File: src/rtl/rll_key_loader.sv
// Serial key loader for RLL-locked netlists: shifts a parity-protected key in over a
// valid/ready bit stream and exposes it on key_out only once it has been verified.
`timescale 1ns/1ps

module rll_key_loader #(
   parameter int KEY_W        = 16,
   parameter int TIMEOUT      = 64,
   parameter int MAX_FAIL     = 3,
   parameter bit ALLOW_RELOAD = 1'b0
) (
   input  logic             clk,
   input  logic             rst,
   input  logic             load_start,
   input  logic             zeroize,
   input  logic             ser_data,
   input  logic             ser_valid,
   output logic             ser_ready,
   output logic [KEY_W-1:0] key_out,
   output logic             key_valid,
   output logic             load_err,
   output logic             lockout,
   output logic             busy
);

   localparam int CNT_W  = $clog2(KEY_W + 1);
   localparam int TMO_W  = $clog2(TIMEOUT + 1);
   localparam int FAIL_W = $clog2(MAX_FAIL + 1);

   typedef enum logic [2:0] {
      ST_IDLE,
      ST_SHIFT,
      ST_CHECK,
      ST_LOCKED,
      ST_ERROR,
      ST_LOCKOUT
   } state_t;

   state_t              state_q, state_d;
   logic [KEY_W-1:0]    shadow_q, shadow_d;
   logic                parity_q, parity_d;
   logic [CNT_W-1:0]    bit_cnt_q, bit_cnt_d;
   logic [TMO_W-1:0]    tmo_cnt_q, tmo_cnt_d;
   logic [FAIL_W-1:0]   fail_cnt_q, fail_cnt_d;
   logic [KEY_W-1:0]    key_q, key_d;
   logic                key_valid_q, key_valid_d;
   logic                load_err_q, load_err_d;
   logic                lockout_q, lockout_d;
   logic                ser_ready_q, ser_ready_d;
   logic                busy_q, busy_d;

   logic                accept;
   logic                start_evt;
   logic                fail_evt;
   logic [FAIL_W-1:0]   fail_inc;

   assign accept   = ser_valid && ser_ready_q;
   assign fail_inc = fail_cnt_q + FAIL_W'(1);

   always_comb begin
      state_d     = state_q;
      shadow_d    = shadow_q;
      parity_d    = parity_q;
      bit_cnt_d   = bit_cnt_q;
      tmo_cnt_d   = tmo_cnt_q;
      fail_cnt_d  = fail_cnt_q;
      key_d       = key_q;
      key_valid_d = key_valid_q;
      load_err_d  = load_err_q;
      start_evt   = 1'b0;
      fail_evt    = 1'b0;

      // zeroize wins over everything except a lockout, and never touches fail_cnt
      if (zeroize && (state_q != ST_LOCKOUT)) begin
         state_d     = ST_IDLE;
         key_d       = '0;
         key_valid_d = 1'b0;
         load_err_d  = 1'b0;
      end else begin
         case (state_q)
            ST_IDLE: begin
               if (load_start) start_evt = 1'b1;
            end
            ST_SHIFT: begin
               if (accept) begin
                  tmo_cnt_d = '0;
                  if (bit_cnt_q < CNT_W'(KEY_W)) begin
                     for (int i = 0; i < KEY_W; i++) begin
                        if (bit_cnt_q == CNT_W'(i)) shadow_d[i] = ser_data;
                     end
                     bit_cnt_d = bit_cnt_q + CNT_W'(1);
                  end else begin
                     parity_d = ser_data;
                     state_d  = ST_CHECK;
                  end
               end else if (tmo_cnt_q == TMO_W'(TIMEOUT - 1)) begin
                  fail_evt = 1'b1;
               end else begin
                  tmo_cnt_d = tmo_cnt_q + TMO_W'(1);
               end
            end
            ST_CHECK: begin
               if ((^shadow_q ^ parity_q) == 1'b0) begin
                  key_d       = shadow_q;
                  key_valid_d = 1'b1;
                  fail_cnt_d  = '0;
                  state_d     = ST_LOCKED;
               end else begin
                  fail_evt = 1'b1;
               end
            end
            ST_LOCKED: begin
               if (ALLOW_RELOAD && load_start) begin
                  key_d       = '0;
                  key_valid_d = 1'b0;
                  start_evt   = 1'b1;
               end
            end
            ST_ERROR: begin
               if (load_start) start_evt = 1'b1;
            end
            ST_LOCKOUT: begin
               state_d = ST_LOCKOUT;
            end
            default: begin
               state_d = ST_IDLE;
            end
         endcase

         if (start_evt) begin
            state_d    = ST_SHIFT;
            bit_cnt_d  = '0;
            shadow_d   = '0;
            tmo_cnt_d  = '0;
            load_err_d = 1'b0;
         end

         if (fail_evt) begin
            load_err_d = 1'b1;
            fail_cnt_d = fail_inc;
            if (fail_inc == FAIL_W'(MAX_FAIL)) begin
               state_d     = ST_LOCKOUT;
               key_d       = '0;
               key_valid_d = 1'b0;
            end else begin
               state_d = ST_ERROR;
            end
         end
      end

      // status outputs are registered copies of the next state
      ser_ready_d = (state_d == ST_SHIFT);
      busy_d      = (state_d == ST_SHIFT) || (state_d == ST_CHECK);
      lockout_d   = (state_d == ST_LOCKOUT);
   end

   always_ff @(posedge clk) begin
      if (rst) begin
         state_q     <= ST_IDLE;
         shadow_q    <= '0;
         parity_q    <= 1'b0;
         bit_cnt_q   <= '0;
         tmo_cnt_q   <= '0;
         fail_cnt_q  <= '0;
         key_q       <= '0;
         key_valid_q <= 1'b0;
         load_err_q  <= 1'b0;
         lockout_q   <= 1'b0;
         ser_ready_q <= 1'b0;
         busy_q      <= 1'b0;
      end else begin
         state_q     <= state_d;
         shadow_q    <= shadow_d;
         parity_q    <= parity_d;
         bit_cnt_q   <= bit_cnt_d;
         tmo_cnt_q   <= tmo_cnt_d;
         fail_cnt_q  <= fail_cnt_d;
         key_q       <= key_d;
         key_valid_q <= key_valid_d;
         load_err_q  <= load_err_d;
         lockout_q   <= lockout_d;
         ser_ready_q <= ser_ready_d;
         busy_q      <= busy_d;
      end
   end

   assign key_out   = key_q;
   assign key_valid = key_valid_q;
   assign load_err  = load_err_q;
   assign lockout   = lockout_q;
   assign ser_ready = ser_ready_q;
   assign busy      = busy_q;

endmodule

File: config.mk
export PLATFORM = asap7
export DESIGN_NAME = rll_key_loader
export DESIGN_NICKNAME = d
export VERILOG_FILES = /design/src/rtl/rll_key_loader.sv
export SDC_FILE = /design/constraint.sdc
export NUM_CORES = 1
export LEC_CHECK = 0
export BUFFER_PORTS_ARGS = -buffer_cell BUFx4_ASAP7_75t_R
export CAP_MARGIN = 40
export CORE_MARGIN = 1
export CORE_UTILIZATION = 44
export CORNER = WC
export CTS_BUF_LIST = BUFx8_ASAP7_75t_R BUFx16f_ASAP7_75t_R
export DETAILED_ROUTE_END_ITERATION = 10
export PLACE_DENSITY = 0.62
export SLEW_MARGIN = 20
export SYNTH_ARGS = -nofsm -noshare
export SYNTH_HDL_FRONTEND = slang
export SYNTH_SLANG_ARGS = --single-unit
export TNS_END_PERCENT = 5
File: constraint.sdc
# times in ps, capacitances in fF
create_clock -name clk -period 793 [get_ports clk]
set_input_delay 158.6 -clock clk [delete_from_list [all_inputs] [get_ports clk]]
set_output_delay 158.6 -clock clk [all_outputs]
set_load 2 [all_outputs]
==> metrics.md, run 1 <==
| Metric | Value |
|---|---|
| Worst slew margin | 28.2% |
| Synth Area per Inst | 0.130 um2 |
| Last weighted congestion value of the routability-driven placer | 0.543 |
| Synth cell count leaders | DFFHQNx1_ASAP7_75t_R (55), INVx1_ASAP7_75t_R (44), AND3x1_ASAP7_75t_R (37) |
| Top Ports | 27 |
| Setup total negative slack | 0 ps |
| Classification of the worst setup path | flip-flop to flip-flop |
| Biggest fanout along the worst timing path | 21 |
| Worst endpoint required time | 853 ps |
| Area taken by flip-flops and latches | 16.0 um2 |
| Number of H-tree branching levels | 2 |
| Antenna cell count | 0 |
| Fin nets | 358 |
| Clock tree from TritonCTS | built |
| Synthesized Nets | 352 |
| Starting density of the core | 44.7% |
| Total count of max-transition violations in the final report | 0 |
| Worst slack at placement | 189 ps |
| Worst slew pin tran | 230 ps |
| First-pass GRT wire length | 1170 um |
| Fraction of final layout cells with drive strength greater than 1 | 29.7% |
| Result of the run | complete, no violations |
| Cell types with the largest area share after synthesis | DFFHQNx1_ASAP7_75t_R (36%), AND3x1_ASAP7_75t_R (7.2%), AOI211x1_ASAP7_75t_R (6.6%) |
| Y dimension of the die | 12.1 um |
| Vias in the first global route | 2568 |
| Hold Violations, Final | 0 |
| Pin count of the biggest net entering global routing | 24 |
| Pwr Density | 2590 nW/um2 |
| Number of vias after detailed routing | 2780 |
| Drt pass-1 iters | 3 |
| Leak Pwr | 653 nW |
| Clock skew after layout | 3.79 ps |
| Worst-skew pair later-pin latency | 71 ps |
| Die X-Extent | 12.1 um |
| Starting DRC count in detailed routing | 34 |
| Total half-perimeter wirelength after legalization and detailed placement | 525 um |
| Number of distinct library cell variants in the gate-level netlist after synthesis | 35 |
| Element type at the critical path start | flip-flop |
| Fin cells | 427 |
| Synthesized flop and latch total | 55 |
| Capturing element type of the critical path | flip-flop |
| Clock root cell | BUFx8_ASAP7_75t_R |
| Max_cap viols | 0 |
| Fin crit period | 557 ps |
| Data arrival time of the critical path | 617 ps |
| Via/cell ratio | 6.51 |
| Maximum resistive drop on vdd | 1.02 mV |
| Detailed-route wire length per cell | 1.66 um |
| Top-count cell post-synth | DFFHQNx1_ASAP7_75t_R |
| Cts bufs inserted | 5 |
| Most used DFF post-synth | DFFHQNx1_ASAP7_75t_R |
| Maximum clock frequency | 1790 MHz |
| Cell accounting for the most synthesized area | DFFHQNx1_ASAP7_75t_R |
| Yosys warning count | 1 |
| Global routing usage summed across all routing layers | 6.00% |
| Num rows | 37 |
| Clock transition time at the flip-flop clock pins of the worst setup and hold paths | 29 ps |
| # placed instances | 419 |
| Async SR Flop Fraction | 0% |
| CTS Hold Bufs | 0 |
| Netlist area before placement | 44.9 um2 |
| Count of input and output buffers | 26 |
| Post-detailed-routing wire length | 707 um |
| # setup viols final | 0 |
| Sequential element share of the synthesized area | 35.7% |
| Clock sink count | 55 |
| RSZ-0062 raised after global routing | false |
| DRC viols | 0 |
| Area overhead of the layout relative to synthesis | 7.51% |
| Die Area | 146 um2 |
| Aggregate global routing overflow | 0 |
| Area of combinational cells with multiple inputs | 24.1 um2 |
| Final period util | 70.3% |
| Class of the tightest hold or removal check | flip-flop to flip-flop |
| Post-CTS setup buffers | 0 |
| Fin area | 48.2 um2 |
| Cells after synthesis | 346 |
| Residual antenna-violating net count after detailed routing | 0 |
| Number of buffers on the longest clock path | 2 |
| Area inside the core boundary | 100 um2 |
| Post-place instance area | 47.0 um2 |
| Fillcell total | 520 |
| Share of Yosys cell area claimed by the top area cell type | 35.7% |
| Post-Route Hold Slack | 80.4 ps |
| Setup WS post-layout | 236 ps |
| Count of instances resized after the clock tree is built | 0 |
sequential cells by signal, summed over array words and instances (netlist names):
name	count
key_valid	1
shadow_q	16
state_q	3
load_err	1
parity_q	1
tmo_cnt_q	7
fail_cnt_q	2
busy	1
key_out	16
bit_cnt_q	5
ser_ready	1
lockout	1
per-layer routing:
| metal | up-vias | global-route usage, % | wire (um) | share of wire [%] |
|---|---|---|---|---|
| M6 | 0 | 0 | 0 | 0 |
| M2 | 1500 | 14.2 | 320 | 45 |
| M7 | - | 0 | 0 | 0 |
| M5 | 0 | 1.65 | 20 | 2.8 |
| M4 | 24 | 1.46 | 27 | 3.8 |
| M1 | 1173 | - | - | - |
| M3 | 83 | 11.9 | 339 | 48 |
area by class of cell:
cell class	instances	area share, %
clock buffers	6	2.18
clock inverters	2	0.272
inverters	44	3.99
multi-input cells	218	50.0
flip-flops and latches	55	33.3
well taps	74	4.47
repair buffers	28	5.80
through the flow:
| step | util, % | power (mW) |
|---|---|---|
| 2_1_floorplan | - | 0.0862 |
| 3_3_place_gp | 46.9 | 0.0856 |
| 3_5_place_dp | 46.9 | 0.0857 |
| 4_1_cts | 48.1 | 0.126 |
| 5_1_grt | 48.1 | 0.128 |
| 6_report | 48.1 | 0.125 |
cell families (layout without fill, tap and decap cells):
kind of cell           Yosys count  in the layout  share of synthesized area, %
buffers and inverters           73             80                          10.5
AND/OR/NAND/NOR                105            105                          21.8
AO/OA/AOI/OAI                   92             92                          24.4
flip-flops                      55             55                          35.7
XOR/XNOR                        21             21                          7.60
critical path: stages (launching register included):
cell and delay [ps]:
DFFHQNx1_ASAP7_75t_R 102, XNOR2x2_ASAP7_75t_R 65, XNOR2x2_ASAP7_75t_R 47, XNOR2x1_ASAP7_75t_R 36, XNOR2x1_ASAP7_75t_R 44, XNOR2x2_ASAP7_75t_R 102, NAND2x2_ASAP7_75t_R 92, AOI211x1_ASAP7_75t_R 53
placed cells by master (no fill, tap or decap), drive strengths merged, types with 2 or more instances in the layout:
cell and count:
OA211 10, OR2 4, NOR2 6, AO21 25, OR4 7, OA21 20, AOI21 14, AND3 39
NAND2 23, BUF 34, AOI211 17, DFFHQN 55, AND2 11, XOR2 2, AND4 4, XNOR2 19
INV 46, OAI21 3, OR3 6, OR5 2
worst paths after layout:
kind                             startpoint          to  slack (ps)  depth (start not counted)
worst max-delay path            shadow_q[5]  key_out[4]         236                          7
worst min-delay path              key_valid   key_valid          80                          1
worst max register to register  shadow_q[5]  key_out[4]         236                          7
worst min register to register    key_valid   key_valid          80                          1
where the power goes:
part	leakage [nW]	internal (mW)	total [mW]	switching [mW]
Clock	21.6	0.0208	0.0416	0.0208
Combinational	492	0.00656	0.0165	0.00946
Sequential	139	0.0657	0.0667	0.000880
Total	653	0.0931	0.125	0.0311
(Power assumes the default switching activity.)
==> inputs of run 2 (changes only) <==
PLACE_DENSITY = 0.65   (was 0.62)
clock period = 450 ps   (was 793 ps; I/O delays follow)
==> run 2 against run 1 <==
The flow now finishes with violations (setup timing). Sequential cell count stayed put. Register-to-register slack worse by 250 ps. Count of clock-buffer cells in the layout is 1 lower. Sequential share of layout area is 2.9 points lower. Global-route usage is 1.0 points higher. Worst setup slack worse by 250 ps. Fmax is 19% higher. Worst hold slack worse by 28 ps. First-iteration DRC count is 85% higher. Critical path type unchanged. Largest cell class unchanged. Largest power group unchanged. Highest routed layer unchanged.
==> metrics.md, run 2 (synthesis results as in run 1) <==
| Metric | Value |
|---|---|
| Result of the run | finished, violations left (was complete, no violations) |
| Launching point of the worst reg2reg path | shadow_q[9] (was shadow_q[5]) |
| Vias in the first global route | 2985 (was 2568) |
| Area inside the core boundary | 100 um2 (unchanged) |
| Start point of the worst hold path | rst (was key_valid) |
| DRC viols | 0 (unchanged) |
| Power dissipated by switching net loads | 0.0621 mW (was 0.0311 mW) |
| Share of total power in sequential cells | 50.9% (was 53.4%) |
| Worst-skew pair later-pin latency | 72 ps (was 71 ps) |
| Final period util | 104% (was 70.3%) |
| Reg2reg setup slack | -19 ps (was 236 ps) |
| Clock root cell | BUFx8_ASAP7_75t_R (unchanged) |
| Clk pwr share | 33.2% (was 33.3%) |
| FF-to-FF path depth | 9 (was 7) |
| CTS Hold Bufs | 0 (unchanged) |
| Clock tree from TritonCTS | built (unchanged) |
| Final cell utilization of the core | 52.7% (was 48.1%) |
| Fraction of final layout cells with drive strength greater than 1 | 39.1% (was 29.7%) |
| Pin count of the biggest net entering global routing | 20 (was 24) |
| Buffer and inverter count on the worst path | 2 (was 0) |
| Worst endpoint required time | 503 ps (was 853 ps) |
| M2 wire length | 335 um (was 320 um) |
| Post-Route Hold Slack | 52.9 ps (was 80.4 ps) |
| RSZ-0062 raised after global routing | true (was false) |
| Aggregate global routing overflow | 0 (unchanged) |
| Class of the tightest hold or removal check | input pin to flip-flop (was flip-flop to flip-flop) |
| Cell Chain, Critical Path | XOR2x2, XNOR2x2, XNOR2x1, XNOR2x1, XNOR2x2, NAND2x2, BUFx12f, BUFx6f, AOI21x1 (was XNOR2x2, XNOR2x2, XNOR2x1, XNOR2x1, XNOR2x2, NAND2x2, AOI211x1) |
| Clock skew after layout | 4.57 ps (was 3.79 ps) |
| Cts bufs inserted | 5 (unchanged) |
| Setup total negative slack | -262 ps (was 0 ps) |
| Leak Pwr | 753 nW (was 653 nW) |
| Antenna cell count | 0 (unchanged) |
| Die Area | 146 um2 (unchanged) |
| Fraction of power consumed by combinational cells | 15.9% (was 13.2%) |
| Element type at the critical path start | flip-flop (unchanged) |
| Number of vias after detailed routing | 3091 (was 2780) |
| M3 Wirelength | 400 um (was 339 um) |
| Top Ports | 27 (unchanged) |
| Critical path capture point | key_valid (was key_out[4]) |
| # setup viols final | 24 (was 0) |
| Y dimension of the die | 12.1 um (unchanged) |
| Fraction of power spent switching nets | 27.1% (was 24.9%) |
| Last weighted congestion value of the routability-driven placer | 0.571 (was 0.543) |
| Hold Violations, Final | 0 (unchanged) |
| Largest delay contributor family on the critical path | XOR/XNOR gates (unchanged) |
| Number of buffers on the longest clock path | 2 (unchanged) |
| Via/cell ratio | 6.47 (was 6.51) |
| Total half-perimeter wirelength after legalization and detailed placement | 594 um (was 525 um) |
| Residual antenna-violating net count after detailed routing | 0 (unchanged) |
| Area overhead of the layout relative to synthesis | 17.9% (was 7.51%) |
| Die X-Extent | 12.1 um (unchanged) |
| Starting density of the core | 44.7% (unchanged) |
| Failing checks | setup timing |
| Pwr Density | 4330 nW/um2 (was 2590 nW/um2) |
| Setup WS post-layout | -19.0 ps (was 236 ps) |
| Max_cap viols | 0 (unchanged) |
| Worst slew margin | 66.2% (was 28.2%) |
| Levels on crit path | 9 (was 7) |
| Detailed-route wire length per cell | 1.68 um (was 1.66 um) |
| Clock sink count | 55 (unchanged) |
| Starting DRC count in detailed routing | 63 (was 34) |
| Maximum resistive drop on vdd | 1.93 mV (was 1.02 mV) |
| Leading cell type in the layout, fill and taps excluded | DFFHQNx1_ASAP7_75t_R (unchanged) |
| Capturing element type of the critical path | flip-flop (unchanged) |
| Critical-path cell with the highest stage delay | DFFHQNx1_ASAP7_75t_R (unchanged) |
| Post-detailed-routing wire length | 805 um (was 707 um) |
| Maximum clock frequency | 2130 MHz (was 1790 MHz) |
| Total count of max-transition violations in the final report | 0 (unchanged) |
| Count of input and output buffers | 26 (unchanged) |
| Data arrival time of the critical path | 522 ps (was 617 ps) |
| Classification of the worst setup path | flip-flop to flip-flop (unchanged) |
| Fin crit period | 469 ps (was 557 ps) |
| Fin nets | 409 (was 358) |
| M4 wire length | 50 um (was 27 um) |
| Most frequent cells in the layout | DFFHQNx1_ASAP7_75t_R (55), INVx1_ASAP7_75t_R (44), BUFx2_ASAP7_75t_R (43) (was DFFHQNx1_ASAP7_75t_R (55), INVx1_ASAP7_75t_R (44), AND3x1_ASAP7_75t_R (37)) |
| Slowest cell delay on critical path | 88 ps (was 102 ps) |
| Biggest fanout along the worst timing path | 8 (was 21) |
| Number of H-tree branching levels | 2 (unchanged) |
| Critical Path Source | shadow_q[9] (was shadow_q[5]) |
| Global routing usage summed across all routing layers | 7.01% (was 6.00%) |
| Reg-to-Reg End | key_valid (was key_out[4]) |
| Num rows | 37 (unchanged) |
| Worst slew pin tran | 108 ps (was 230 ps) |
| First-pass GRT wire length | 1360 um (was 1170 um) |
| Cell-internal power | 0.166 mW (was 0.0931 mW) |
| Worst slack at placement | -42.4 ps (was 189 ps) |
| Drt pass-1 iters | 3 (unchanged) |
| Clock transition time at the flip-flop clock pins of the worst setup and hold paths | 31 ps (was 29 ps) |
==> run 2: cell count changes in the layout (fill, tap and decap cells not counted), sizes merged <==
cell     delta
BUF        +50
CKINVDC     +1
==> run 2: what timing repair did <==
action / in CTS / in global routing
endpoints found under the setup margin: 24 / 35
setup buffers: 3 / 0
resized for setup: 8 / 3
gates cloned: 1 / 0
pin swaps: 34 / 8
==> run 2: worst min path at each step <==
| stage | to | slack, ps | cells past startpoint |
|---|---|---|---|
| 4_1_cts | tmo_cnt_q[5] | 52 | 2 |
| 6_report | tmo_cnt_q[5] | 53 | 2 |
| 5_1_grt | tmo_cnt_q[5] | 51 | 2 |
| 3_3_place_gp | key_valid | 79 | 1 |
| 2_1_floorplan | key_valid | 76 | 1 |
| 3_5_place_dp | key_valid | 80 | 1 |
==> run 2: area by class of cell <==
| type | count | area [um2] |
|---|---|---|
| clock inverters | 3 | 0.539 |
| clock buffers | 5 | 0.875 |
| repair buffers | 79 | 7.19 |
| flip-flops and latches | 55 | 16.0 |
| well taps | 74 | 2.16 |
| fillers | 522 | 47.5 |
| multi-input cells | 218 | 24.2 |
| inverters | 44 | 1.92 |
==> run 2: through the flow <==
stage	cells	total power [mW]	cell area, um2
2_1_floorplan	346	0.152	44.9
5_1_grt	478	0.235	52.9
3_5_place_dp	466	0.157	50.7
3_3_place_gp	466	0.157	50.7
6_report	478	0.229	52.9
4_1_cts	478	0.230	52.8
==> run 2: worst reg2reg max path, stage by stage (launching register included) <==
cell and delay (ps):
DFFHQNx1_ASAP7_75t_R 88, XOR2x2_ASAP7_75t_R 58, XNOR2x2_ASAP7_75t_R 55, XNOR2x1_ASAP7_75t_R 35, XNOR2x1_ASAP7_75t_R 37, XNOR2x2_ASAP7_75t_R 63, NAND2x2_ASAP7_75t_R 29, BUFx12f_ASAP7_75t_R 40
BUFx6f_ASAP7_75t_R 30, AOI21x1_ASAP7_75t_R 15
==> run 2: power by group through the flow <==
stage | Combinational, mW | Clock (mW) | Sequential (mW)
final | 0.0364 | 0.0759 | 0.117
after global routing | 0.0381 | 0.0808 | 0.117
after CTS | 0.0365 | 0.0770 | 0.117
after detailed placement | 0.0362 | 0 | 0.121
after global placement | 0.0358 | 0 | 0.121
after floorplan | 0.0309 | 0 | 0.121
==> run 2: metal layers <==
| metal | vias to the layer above | track usage (%) | share of wire [%] |
|---|---|---|---|
| M6 | 0 | 0 | 0 |
| M1 | 1276 | - | - |
| M5 | 0 | 1.76 | 2.4 |
| M3 | 118 | 14.3 | 50 |
| M2 | 1673 | 16.4 | 42 |
| M4 | 24 | 1.54 | 6.2 |
| M7 | - | 0 | 0 |
==> inputs of run 3 (changes only) <==
clock period = 380 ps   (was 450 ps; I/O delays follow)
==> run 3 against run 2 <==
The flow still finishes with violations (setup timing). Non-clock buffer count increased by 22. Clock power up 17%. Sequential cell count unchanged. Cell count up 4.6%. Sequential power rose by 18%. Register-to-register slack worse by 63 ps. Worst setup slack lost 63 ps. Combinational power rose by 23%. Global-route usage shrank 0.094 points. Wire length shrank 3.1%. Largest power group unchanged.
==> metrics.md, run 3 (synthesis results as in run 1) <==
| Metric | Value |
|---|---|
| Vias in the first global route | 3080 (was 2985) |
| Clock tree from TritonCTS | built (unchanged) |
| Total half-perimeter wirelength after legalization and detailed placement | 616 um (was 594 um) |
| Maximum resistive drop on vdd | 2.19 mV (was 1.93 mV) |
| # setup viols final | 51 (was 24) |
| Clock transition time at the flip-flop clock pins of the worst setup and hold paths | 30 ps (was 31 ps) |
| Hold Violations, Final | 0 (unchanged) |
| Number of buffers on the longest clock path | 2 (unchanged) |
| FF-to-FF path depth | 7 (was 9) |
| Count of input and output buffers | 26 (unchanged) |
| Worst slack at placement | -99.6 ps (was -42.4 ps) |
| Capturing element type of the critical path | flip-flop (unchanged) |
| Die Area | 146 um2 (unchanged) |
| Leading cell type in the layout, fill and taps excluded | BUFx2_ASAP7_75t_R (was DFFHQNx1_ASAP7_75t_R) |
| Final period util | 122% (was 104%) |
| Slowest cell delay on critical path | 89 ps (was 88 ps) |
| Residual antenna-violating net count after detailed routing | 0 (unchanged) |
| Worst slew pin tran | 107 ps (was 108 ps) |
| Die X-Extent | 12.1 um (unchanged) |
| CTS Hold Bufs | 0 (unchanged) |
| Failing checks | setup timing (unchanged) |
| Clock sink count | 55 (unchanged) |
| Result of the run | finished, violations left (unchanged) |
| Start point of the worst hold path | rst (unchanged) |
| Y dimension of the die | 12.1 um (unchanged) |
| Num rows | 37 (unchanged) |
| Setup total negative slack | -2945 ps (was -262 ps) |
| Starting density of the core | 44.7% (unchanged) |
| Element type at the critical path start | flip-flop (unchanged) |
| First-pass GRT wire length | 1360 um (about the same) |
| Critical-path cell with the highest stage delay | DFFHQNx1_ASAP7_75t_R (unchanged) |
| Via/cell ratio | 6.06 (was 6.47) |
| Hold Crit Depth | 2 (unchanged) |
| Number of H-tree branching levels | 2 (unchanged) |
| Worst slew margin | 66.4% (was 66.2%) |
| Reg2reg setup slack | -82 ps (was -19 ps) |
| Class of the tightest hold or removal check | input pin to flip-flop (unchanged) |
| Top Ports | 27 (unchanged) |
| Fraction of final layout cells with drive strength greater than 1 | 42.7% (was 39.1%) |
| Setup WS post-layout | -82.0 ps (was -19.0 ps) |
| Reg-to-Reg End | ser_ready (was key_valid) |
| Clock skew after layout | 6.38 ps (was 4.57 ps) |
| Hold endpoint | tmo_cnt_q[5] (unchanged) |
| Leak Pwr | 789 nW (was 753 nW) |
| Pwr Density | 4980 nW/um2 (was 4330 nW/um2) |
| Area overhead of the layout relative to synthesis | 21.6% (was 17.9%) |
| Area inside the core boundary | 100 um2 (unchanged) |
| Cell Chain, Critical Path | XOR2x2, XNOR2x2, XNOR2x1, XNOR2x1, XNOR2x2, OA211x2, AND4x1 (was XOR2x2, XNOR2x2, XNOR2x1, XNOR2x1, XNOR2x2, NAND2x2, BUFx12f, BUFx6f, AOI21x1) |
| DRC viols | 0 (unchanged) |
| Global routing usage summed across all routing layers | 6.92% (was 7.01%) |
| Last weighted congestion value of the routability-driven placer | 0.559 (was 0.571) |
| Detailed-route wire length per cell | 1.56 um (was 1.68 um) |
| Maximum clock frequency | 2160 MHz (was 2130 MHz) |
| Post-detailed-routing wire length | 780 um (was 805 um) |
| Total count of max-transition violations in the final report | 0 (unchanged) |
| Max_cap viols | 0 (unchanged) |
| Pin count of the biggest net entering global routing | 20 (unchanged) |
| Fin nets | 431 (was 409) |
| Classification of the worst setup path | flip-flop to flip-flop (unchanged) |
| Worst endpoint required time | 430 ps (was 503 ps) |
| Fillcell total | 548 (was 522) |
| Fin crit period | 462 ps (was 469 ps) |
| Most frequent cells in the layout | BUFx2_ASAP7_75t_R (57), DFFHQNx1_ASAP7_75t_R (55), INVx1_ASAP7_75t_R (43) (was DFFHQNx1_ASAP7_75t_R (55), INVx1_ASAP7_75t_R (44), BUFx2_ASAP7_75t_R (43)) |
| Clock root cell | BUFx8_ASAP7_75t_R (unchanged) |
| Area taken by flip-flops and latches | 16.0 um2 (unchanged) |
| Number of vias after detailed routing | 3029 (was 3091) |
| RSZ-0062 raised after global routing | true (unchanged) |
| Aggregate global routing overflow | 0 (unchanged) |
| Area of combinational cells with multiple inputs | 24.2 um2 (about the same) |
| Launching point of the worst reg2reg path | shadow_q[1] (was shadow_q[9]) |
| Antenna cell count | 0 (unchanged) |
| Data arrival time of the critical path | 512 ps (was 522 ps) |
| Drt pass-1 iters | 4 (was 3) |
| Biggest fanout along the worst timing path | 5 (was 8) |
| Cts bufs inserted | 5 (unchanged) |
| Worst-skew pair later-pin latency | 74 ps (was 72 ps) |
| Starting DRC count in detailed routing | 54 (was 63) |
[run 3: cell types whose count changed in the layout (fill, tap and decap cells not counted)]
cell | before | now
AND2x2_ASAP7_75t_R | 11 | 10
AND2x4_ASAP7_75t_R | 0 | 1
AO21x1_ASAP7_75t_R | 24 | 23
AO21x2_ASAP7_75t_R | 1 | 2
BUFx12f_ASAP7_75t_R | 1 | 0
BUFx2_ASAP7_75t_R | 43 | 57
BUFx3_ASAP7_75t_R | 3 | 11
BUFx5_ASAP7_75t_R | 0 | 1
INVx1_ASAP7_75t_R | 44 | 43
INVx2_ASAP7_75t_R | 0 | 1
[run 3: per-layer routing]
metal  up-vias  routed length [um]  GRT usage (%)
M7           -                   0              0
M6           0                   0              0
M5           0                  20           1.87
M4          24                  37           1.59
M3          89                 394           14.2
M2        1598                 327           15.9
M1        1318                   -              -
[run 3: repair_timing]
action                     in CTS  in global routing
pin swaps                      23                 15
resized for setup              12                  1
setup buffers                   4                  2
setup endpoints to repair      53                 54
[run 3: how the worst max path moves through the flow]
stage	from	endpoint	slack [ps]	cells past startpoint
after detailed placement	shadow_q[7]	key_out[13]	-100	7
after floorplan	state_q[1]	shadow_q[1]	-121	10
after global placement	shadow_q[5]	key_out[13]	-88	7
after CTS	shadow_q[1]	key_out[13]	-83	9
after global routing	shadow_q[1]	key_out[12]	-98	9
final	shadow_q[1]	ser_ready	-82	7
[run 3: critical path, delay by kind of cell, from the launching register on]
family	cells	cell delay [ps]
xor gates and xnor gates	5	246
AOI/OAI and AO/OA	1	55
DFF	1	89
and+or+nand+nor	1	50
[run 3: final cells by class]
type / instances / area share, %
Clock inverter: 3 / 0.989
Tap cell: 74 / 3.96
Inverter: 44 / 3.56
Sequential cell: 55 / 29.4
Timing Repair Buffer: 101 / 16.1
Clock buffer: 5 / 1.60
Multi-Input combinational cell: 218 / 44.4
[run 3: metrics by stage]
step	utilization [%]	instances	instance area (um2)	hold slack [ps]	total power [mW]
2_1_floorplan	-	346	44.9	75.8	0.180
3_3_place_gp	52.1	486	52.3	78.5	0.187
3_5_place_dp	52.1	486	52.3	80.6	0.188
4_1_cts	54.2	498	54.4	37.4	0.273
5_1_grt	54.4	500	54.5	38.8	0.279
6_report	54.4	500	54.5	39.0	0.272
[run 3: power breakdown]
part	internal [mW]	total [mW]	leakage (nW)	switching, mW
registers	0.137	0.138	139	0.00101
logic	0.0216	0.0448	627	0.0226
clock network	0.0399	0.0891	22.3	0.0492
total	0.198	0.272	789	0.0727
